File: src/rtl/full_argmax_pkg.sv
// Shared float_24_8 types, argmax FSM states and the float-to-ordered-key helper.
package full_argmax_pkg;

  localparam int unsigned FLOAT_W = 32;

  typedef logic [FLOAT_W-1:0] float_24_8;

  typedef enum logic [1:0] {
    IDLE   = 2'd0,
    ACCUM  = 2'd1,
    RESULT = 2'd2
  } full_argmax_state_t;

  // Map a float onto an unsigned key with the same ordering; both zeros share one key.
  function automatic logic [FLOAT_W-1:0] f24_8_key(input float_24_8 v);
    logic [FLOAT_W-1:0] key;
    if (v[FLOAT_W-2:0] == '0) begin
      key = 32'h8000_0000;
    end else if (v[FLOAT_W-1]) begin
      key = ~v;
    end else begin
      key = v ^ 32'h8000_0000;
    end
    return key;
  endfunction

endpackage

File: src/rtl/f24_8_gt.sv
// Combinational float_24_8 strict greater-than; shared with pooling and softmax stages.
module f24_8_gt
  import full_argmax_pkg::*;
(
  input  logic [31:0] a,
  input  logic [31:0] b,
  output logic        a_gt_b_c
);

  assign a_gt_b_c = f24_8_key(a) > f24_8_key(b);

endmodule

File: src/rtl/full_argmax.sv
// Argmax classifier over one frame of NUM_CLASSES float_24_8 beats, checked against a label.
// Optional record counters (frames_total/frames_ok) are enabled by FULL_ARGMAX_STATS_EN.
module full_argmax
  import full_argmax_pkg::*;
#(
  parameter int unsigned NUM_CLASSES = 6,
  parameter int unsigned IDX_W       = 8
) (
  input  logic             clk,
  input  logic             reset,
  input  logic [31:0]      st_data_out,
  input  logic             st_data_out_vld,
  input  logic             st_data_out_fst,
  output logic             st_data_out_rdy,
  input  logic [IDX_W-1:0] label,
  input  logic             label_vld,
  output logic             label_rdy,
  output logic [IDX_W-1:0] class_out,
  output logic [31:0]      class_max,
  output logic             class_ok,
  output logic             class_vld,
  input  logic             class_rdy,
  output logic             frame_abort
`ifdef FULL_ARGMAX_STATS_EN
  ,
  output logic [31:0]      frames_total,
  output logic [31:0]      frames_ok
`endif
);

  if (NUM_CLASSES < 2 || NUM_CLASSES > 255 || NUM_CLASSES > (1 << IDX_W)) begin : g_bad_cfg
    $fatal(1, "full_argmax: NUM_CLASSES must be 2..255 and fit in IDX_W bits");
  end

  localparam logic [IDX_W-1:0] LAST_IDX = IDX_W'(NUM_CLASSES - 1);

  full_argmax_state_t state, state_d;
  logic [31:0]        best_val, best_val_d;
  logic [IDX_W-1:0]   best_idx, best_idx_d;
  logic [IDX_W-1:0]   beat_cnt, beat_cnt_d;
  logic               label_held, label_held_d;
  logic [IDX_W-1:0]   label_q, label_q_d;
  logic [IDX_W-1:0]   class_out_d;
  logic [31:0]        class_max_d;
  logic               class_ok_d;
  logic               class_vld_d;
  logic               frame_abort_d;
  logic               st_rdy_d;
  logic               label_rdy_d;
  logic               beat_acc_c;
  logic               beat_gt_c;

  assign beat_acc_c = st_data_out_vld & st_data_out_rdy;

  f24_8_gt u_gt (
    .a        (st_data_out),
    .b        (best_val),
    .a_gt_b_c (beat_gt_c)
  );

  always_ff @(posedge clk) begin
    if (reset) begin
      state           <= IDLE;
      best_val        <= '0;
      best_idx        <= '0;
      beat_cnt        <= '0;
      label_held      <= 1'b0;
      label_q         <= '0;
      class_out       <= '0;
      class_max       <= '0;
      class_ok        <= 1'b0;
      class_vld       <= 1'b0;
      frame_abort     <= 1'b0;
      st_data_out_rdy <= 1'b1;
      label_rdy       <= 1'b1;
    end else begin
      state           <= state_d;
      best_val        <= best_val_d;
      best_idx        <= best_idx_d;
      beat_cnt        <= beat_cnt_d;
      label_held      <= label_held_d;
      label_q         <= label_q_d;
      class_out       <= class_out_d;
      class_max       <= class_max_d;
      class_ok        <= class_ok_d;
      class_vld       <= class_vld_d;
      frame_abort     <= frame_abort_d;
      st_data_out_rdy <= st_rdy_d;
      label_rdy       <= label_rdy_d;
    end
  end

  always_comb begin
    state_d       = state;
    best_val_d    = best_val;
    best_idx_d    = best_idx;
    beat_cnt_d    = beat_cnt;
    label_held_d  = label_held;
    label_q_d     = label_q;
    class_out_d   = class_out;
    class_max_d   = class_max;
    class_ok_d    = class_ok;
    frame_abort_d = 1'b0;

    unique case (state)
      IDLE: begin
        if (beat_acc_c && st_data_out_fst) begin
          best_val_d = st_data_out;
          best_idx_d = '0;
          beat_cnt_d = IDX_W'(1);
          state_d    = ACCUM;
        end
      end
      ACCUM: begin
        if (beat_acc_c) begin
          if (st_data_out_fst) begin
            best_val_d    = st_data_out;
            best_idx_d    = '0;
            beat_cnt_d    = IDX_W'(1);
            frame_abort_d = 1'b1;
          end else begin
            // Strict compare keeps the lowest index on ties.
            if (beat_gt_c) begin
              best_val_d = st_data_out;
              best_idx_d = beat_cnt;
            end
            if (beat_cnt == LAST_IDX) begin
              state_d = RESULT;
            end else begin
              beat_cnt_d = beat_cnt + IDX_W'(1);
            end
          end
        end
      end
      RESULT: begin
        if (class_vld && class_rdy) begin
          state_d      = IDLE;
          label_held_d = 1'b0;
        end
      end
      default: state_d = IDLE;
    endcase

    if (label_vld && label_rdy) begin
      label_held_d = 1'b1;
      label_q_d    = label;
    end

    // Record fields track the final best; they only move while no record is pending.
    if (state_d == RESULT) begin
      class_out_d = best_idx_d;
      class_max_d = best_val_d;
      class_ok_d  = (best_idx_d == label_q_d);
    end
  end

  assign class_vld_d = (state_d == RESULT) && label_held_d;
  assign st_rdy_d    = (state_d != RESULT);
  assign label_rdy_d = !label_held_d;

`ifdef FULL_ARGMAX_STATS_EN
  always_ff @(posedge clk) begin
    if (reset) begin
      frames_total <= '0;
      frames_ok    <= '0;
    end else if (class_vld && class_rdy) begin
      frames_total <= frames_total + 32'd1;
      if (class_ok) begin
        frames_ok <= frames_ok + 32'd1;
      end
    end
  end
`endif

endmodule

File: config.mk
export PLATFORM = ihp-sg13g2
export DESIGN_NAME = full_argmax
export DESIGN_NICKNAME = d
export VERILOG_FILES = /design/src/rtl/full_argmax_pkg.sv /design/src/rtl/f24_8_gt.sv /design/src/rtl/full_argmax.sv
export SDC_FILE = /design/constraint.sdc
export NUM_CORES = 1
export LEC_CHECK = 0
export ABC_AREA = 1
export BUFFER_PORTS_ARGS = -buffer_cell sg13g2_buf_2
export CORE_MARGIN = 25
export CORE_UTILIZATION = 50
export CTS_BUF_LIST = sg13g2_buf_4 sg13g2_buf_8 sg13g2_buf_16
export DETAILED_ROUTE_END_ITERATION = 8
export GPL_TIMING_DRIVEN = 0
export PLACE_DENSITY = 0.74
export SYNTH_ARGS = -nofsm -noshare
export SYNTH_HDL_FRONTEND = slang
export SYNTH_HIERARCHICAL = 1
export SYNTH_SLANG_ARGS = --single-unit
File: constraint.sdc
create_clock -name clk -period 2.2 [get_ports clk]
set_input_delay 0.22 -clock clk [delete_from_list [all_inputs] [get_ports clk]]
set_output_delay 0.22 -clock clk [all_outputs]
set_load 0.03 [all_outputs]
==> results.txt, run 1 <==
status: finished with violations
failing checks: max-fanout violations, negative setup slack
max-fanout violation count: 1
commonest non-fill, non-tap cells in the layout: nand2_1 (156), buf_2 (109), nor2_1 (105)
Final nets: 1226
layout cell share with drive strength beyond 1: 26.6%
Slew HR: 83.1%
first-pass GRT wire length: 41900 microns
Pins Over Slew Limit: 0
WL Metal3: 11000 microns
Critical Path AT: 2.85 ns
# setup viols final: 80
clk_skew: 0.00599 ns
total wire length: 28000 microns
Core ar.: 23500 sq um
final period utilization: 121%
Slowest-stage cell, CP: dfrbpq_2
Slew @ Worst Pin: 0.425 ns
Crit path largest cell delay: 0.21 ns
LEAKAGE: 594 nW
Routed WL per cell: 23.6 microns
Pre-antenna DRT Iters: 5
Peak VDD IR: 0.00718 V
Fmax achieved: 374 MHz
worst hold-check path type: input pin to register
Post-Synthesis Cells: 891
Detailed Place HPWL: 21800 microns
average cell area after synthesis: 13.7 sq um
RSZ-0062 raised after global routing: yes
drt drc: 0
die width: 206 microns
Final min period: 2.67 ns
via count: 6358
CP required: 2.38 ns
gr ovfl total: 0
die area: 42600 sq um
Initial Utilization: 52.0%
Max clock buf depth: 2
total CTS buffers: 17
commonest non-fill, non-tap cell in the layout: nand2_1
Placement Rows: 40
Clock Sinks: 104
Hold WS: 0.0693 ns
Unique masters post-synth: 32
Metal2 Wirelength: 15400 microns
I/O Buffers: 90
post-synthesis sequential area ratio: 41.6%
Metal4 WL: 1520 microns
All-Layer GR Usage: 8.71%
initial antenna violation count: 0
Syn-to-layout area delta: 29.3%
CTS root buffer: buf_8
GPL Wtd Cong: 0.497
vias in the first global route: 6292
most used cell, CP: nor2_2
hold buffers post-CTS: 0
pre-CTS setup slack: -1.21 ns
synthesized cell area: 12200 sq um
Tap Count: 0
largest net degree at the start of global routing: 17
YS warnings: 4
critical path peak fanout: 8
final setup margin: -0.473 ns
via/cell ratio: 5.36
Starting DRT DRC Count: 402
Max Cap Violations: 0
CP Capture Type: register
# diodes: 0
Startpoint Class: register
#FFs+latches synth: 104
Crit Path Class: register to register
Worst-path clk slew: 0.03 ns
CTS tree: built
CTS HTree Levels: 4
pwr dens: 343 nW/um^2
Clock Latency Late Sink: 0.30 ns
Fin. Hold Viols: 0
Post-DRT Antenna Nets: 0
Die Ht: 206 microns
IO Pins: 91
-- where the power goes --
group          internal (mW)  switching (mW)
Clock                   1.10           0.538
Combinational          0.481           0.586
Sequential              2.67          0.0470
Total                   4.25            1.17
-- synthesized netlist by cell type, drive strengths merged --
master  instances  area, sq um
and2            6         54.4
nor2          164         1380
and3            1         12.7
a21oi          30          288
buf            34          430
nor4            2         21.8
nand2b         49          455
o21ai         101          916
xnor2          33          479
nor2b          15          147
nand2         202         1570
dfrbpq        104         5090
xor2           38          552
or2             2         18.1
a22oi           2         21.7
tiehi           1         7.26
nand3          19          172
nand4           2         21.8
nor3           18          178
inv            68          408
-- sequential cells by signal, summed over array words and instances, names as in the netlist --
name and count:
best_idx 8, label_q 8, class_out 8, state 2
class_max 32, class_ok 1, best_val 32, class_vld 1
label_rdy 1, frame_abort 1, beat_cnt 8, label_held 1
st_data_out_rdy 1
-- metal layers --
layer	track usage [%]	share of wire, %	vias up
Metal1	-	-	3366
Metal2	23.0	55	2778
Metal3	12.6	39	212
Metal4	0.333	5.4	2
Metal5	0	0.093	-
-- metrics by stage --
step / instance area (sq um) / TNS [ns] / utilization (%) / total power, mW / std cells
global placement: 13800 / -34.36 / 58.7 / 3.55 / 1084
floorplan: 13000 / 0 / - / 3.36 / 994
global route: 15800 / -44.17 / 67.3 / 5.61 / 1186
detailed placement: 14100 / -79.61 / 59.8 / 3.58 / 1119
finish: 15800 / -28.77 / 67.3 / 5.42 / 1186
CTS: 15600 / -23.65 / 66.4 / 5.37 / 1178
-- kinds of logic (layout without fill, tap and decap cells) --
family / count (synthesis) / count (layout) / synth area share [%]
AO/OA/AOI/OAI: 133 / 133 / 10.0
buffers and inverters: 102 / 294 / 6.85
flip-flops: 104 / 104 / 41.6
AND/OR/NAND/NOR: 480 / 480 / 33.0
XOR/XNOR: 71 / 71 / 8.42
other: 1 / 104 / 0.0593
-- final cells by class --
cell class | instances | area [sq um]
multi-input combinational | 684 | 6390
sequential | 104 | 5150
clock inverter | 8 | 43.5
inverter | 68 | 417
tie | 104 | 755
timing repair buffer | 167 | 1790
buffer | 34 | 530
clock buffer | 17 | 749
fill | 1159 | 7690
-- worst max-delay path, delay by kind of cell, from the launching register on --
family	cells	cell delay, ns
buffers and inverters	10	0.91
and+or+nand+nor	15	1.14
DFF	1	0.21
AOI/OAI and AO/OA	3	0.29
-- what timing repair did --
action | in CTS | in global routing
pin swaps | 64 | 19
resized for setup | 95 | 27
hold endpoints to repair | 0 | 0
setup endpoints to repair | 81 | 81
setup buffers | 34 | 9
-- worst paths after layout --
path	from	endpoint	slack, ns	cells past startpoint
worst max-delay path	best_val[8]$_SDFF_PP0_	best_val[9]$_SDFF_PP0_	-0.47	28
worst min register to register	class_max[4]$_SDFFE_PP0P_	class_max[4]$_SDFFE_PP0P_	0.29	2
worst min-delay path	reset	state[1]$_SDFF_PP0_	0.07	2
worst max register to register	best_val[8]$_SDFF_PP0_	best_val[9]$_SDFF_PP0_	-0.47	28
Power figures use the tool's default switching activity.
==> run 2, diff against run 1 <==
==> constraint.sdc (replaced) <==
create_clock -name clk -period 2.2 [get_ports clk]
set_input_delay 0.11 -clock clk [delete_from_list [all_inputs] [get_ports clk]]
set_output_delay 0.11 -clock clk [all_outputs]
set_load 0.03 [all_outputs]
==> results.txt, run 2 (synthesized netlist as in run 1, its figures left out) <==
status: finished with violations
failing checks: max-fanout violations, negative setup slack
Max Cap Violations: 0 (unchanged)
Peak VDD IR: 0.00717 V (-0.10%)
via count: 6329 (-0.46%)
WL Metal3: 11000 microns (-0.46%)
gr ovfl total: 0 (unchanged)
Syn-to-layout area delta: 29.3% (about the same)
Slew @ Worst Pin: 0.411 ns (-0.0144 ns)
Routed WL per cell: 23.6 microns (about the same)
CTS root buffer: buf_8
min-delay src: label[1]
Placement Rows: 40 (unchanged)
reg2reg path depth: 28 (unchanged)
Tap Count: 0 (unchanged)
Pins Over Slew Limit: 0 (unchanged)
RSZ-0062 raised after global routing: yes
Clock Latency Late Sink: 0.30 ns (about the same)
Critical Path End: best_val[9]$_SDFF_PP0_
All-Layer GR Usage: 8.71% (about the same)
commonest non-fill, non-tap cell in the layout: nand2_1
# diodes: 0 (unchanged)
Fmax achieved: 378 MHz (+1.0%)
Critical Path AT: 2.82 ns (-0.03 ns)
die area: 42600 sq um (unchanged)
Slew HR: 83.6% (+0.57 points)
worst hold-check path type: input pin to register
Worst-path clk slew: 0.03 ns (about the same)
Worst path top cell family by delay: simple AND/OR/NAND/NOR gates
drt drc: 0 (unchanged)
Core ar.: 23500 sq um (unchanged)
CP startpoint: best_val[7]$_SDFF_PP0_
I/O Buffers: 90 (unchanged)
Die Ht: 206 microns (unchanged)
R2R Setup Slk: -0.45 ns (+0.03 ns)
die width: 206 microns (unchanged)
Non-Filler Instances: 1185 (-0.084%)
placed cell count: 1119 (unchanged)
Max clock buf depth: 2 (unchanged)
Detailed Place HPWL: 21800 microns (unchanged)
most used cell, CP: nor2_2
Pre-antenna DRT Iters: 4 (-1)
Startpoint Class: register
Final nets: 1225 (-0.082%)
IO Pins: 91 (unchanged)
first-pass GRT wire length: 41900 microns (about the same)
Crit Path Class: register to register
via/cell ratio: 5.34 (-0.37%)
critical path peak fanout: 8 (unchanged)
largest net degree at the start of global routing: 17 (unchanged)
CTS HTree Levels: 4 (unchanged)
total CTS buffers: 17 (unchanged)
Crit Reg-Reg Startpoint: best_val[7]$_SDFF_PP0_
Buf/Inv on CP: 10 (unchanged)
layout cell share with drive strength beyond 1: 26.7% (about the same)
Fin. Hold Viols: 0 (unchanged)
Slowest-stage cell, CP: dfrbpq_2
CP required: 2.38 ns (about the same)
Crit path largest cell delay: 0.20 ns (about the same)
final setup margin: -0.446 ns (+0.0266 ns)
Clock Sinks: 104 (unchanged)
Critical Path Stages: 28 (unchanged)
pwr dens: 343 nW/um^2 (about the same)
total power: 5.42 mW (about the same)
total wire length: 27900 microns (-0.17%)
commonest non-fill, non-tap cells in the layout: nand2_1 (156), buf_2 (109), nor2_1 (105)
largest registers: best_val (32), class_max (32)
Final min period: 2.65 ns (-0.0266 ns)
clk_skew: 0.00776 ns (+0.00177 ns)
max-fanout violation count: 1 (unchanged)
GPL Wtd Cong: 0.497 (unchanged)
Metal4 WL: 1570 microns (+3.5%)
Starting DRT DRC Count: 390 (-3.0%)
final period utilization: 120% (-1.2 points)
Post-DRT Antenna Nets: 0 (unchanged)
Initial Utilization: 52.0% (unchanged)
Setup TNS: -26.82 ns (+1.95 ns)
FF-to-FF End: best_val[9]$_SDFF_PP0_
vias in the first global route: 6274 (-0.29%)
initial antenna violation count: 0 (unchanged)
# setup viols final: 79 (-1.3%)
CTS tree: built
Metal2 Wirelength: 15400 microns (-0.18%)
LEAKAGE: 595 nW (about the same)
CP Capture Type: register
run 2: worst reg2reg max path, delay by kind of cell, from the launching register on:
kind / cells / stage delay [ns]
and+or+nand+nor: 15 / 1.16
AOI/OAI and AO/OA: 3 / 0.27
buffers and inverters: 10 / 0.89
DFF: 1 / 0.20
run 2: report_power, final:
part	total, mW	switching (mW)	internal (mW)
registers	2.72	0.0469	2.67
clock network	1.64	0.538	1.10
logic	1.07	0.583	0.482
total	5.42	1.17	4.25
run 2: worst min path at each step:
stage	endpoint	slack (ns)	depth (start not counted)
2_1_floorplan	state[1]$_SDFF_PP0_	0.22	1
3_5_place_dp	state[1]$_SDFF_PP0_	0.26	2
5_1_grt	label_q[4]$_SDFF_PP0_	0.03	3
4_1_cts	label_q[4]$_SDFF_PP0_	0.03	3
3_3_place_gp	class_max[9]$_SDFFE_PP0P_	0.28	2
6_report	label_q[1]$_SDFF_PP0_	0.05	3
run 2: through the flow:
step                      util (%)  hold WS (ns)  cell area, sq um  setup WS (ns)
final                         67.3        0.0463             15800         -0.446
after CTS                     66.4        0.0275             15600         -0.406
after global placement        58.7         0.279             13800         -0.440
after detailed placement      59.8         0.259             14100          -1.14
after floorplan                  -         0.223             13000         0.0659
after global routing          67.3        0.0334             15800         -0.659
run 2: area by class of cell:
class / instances / area (sq um)
Buffer: 34 / 530
Clock buffer: 17 / 749
Clock inverter: 8 / 43.5
Fill cell: 1157 / 7690
Inverter: 68 / 417
Multi-Input combinational cell: 684 / 6390
Sequential cell: 104 / 5150
Tie cell: 104 / 755
Timing Repair Buffer: 166 / 1790
run 2: routing by layer:
| layer | share of wire [%] | vias up | global-route usage, % |
|---|---|---|---|
| Metal1 | - | 3363 | - |
| Metal2 | 55 | 2740 | 23.2 |
| Metal3 | 39 | 224 | 12.6 |
| Metal4 | 5.6 | 2 | 0.260 |
| Metal5 | 0.014 | - | 0 |
run 2: repair_timing:
item                       in CTS  in global routing
setup buffers                  32                  9
setup endpoints to repair      81                 81
gates resized for setup        95                 27
hold endpoints to repair        1                  0
hold buffers                    1                  0
pin swaps                      63                 19
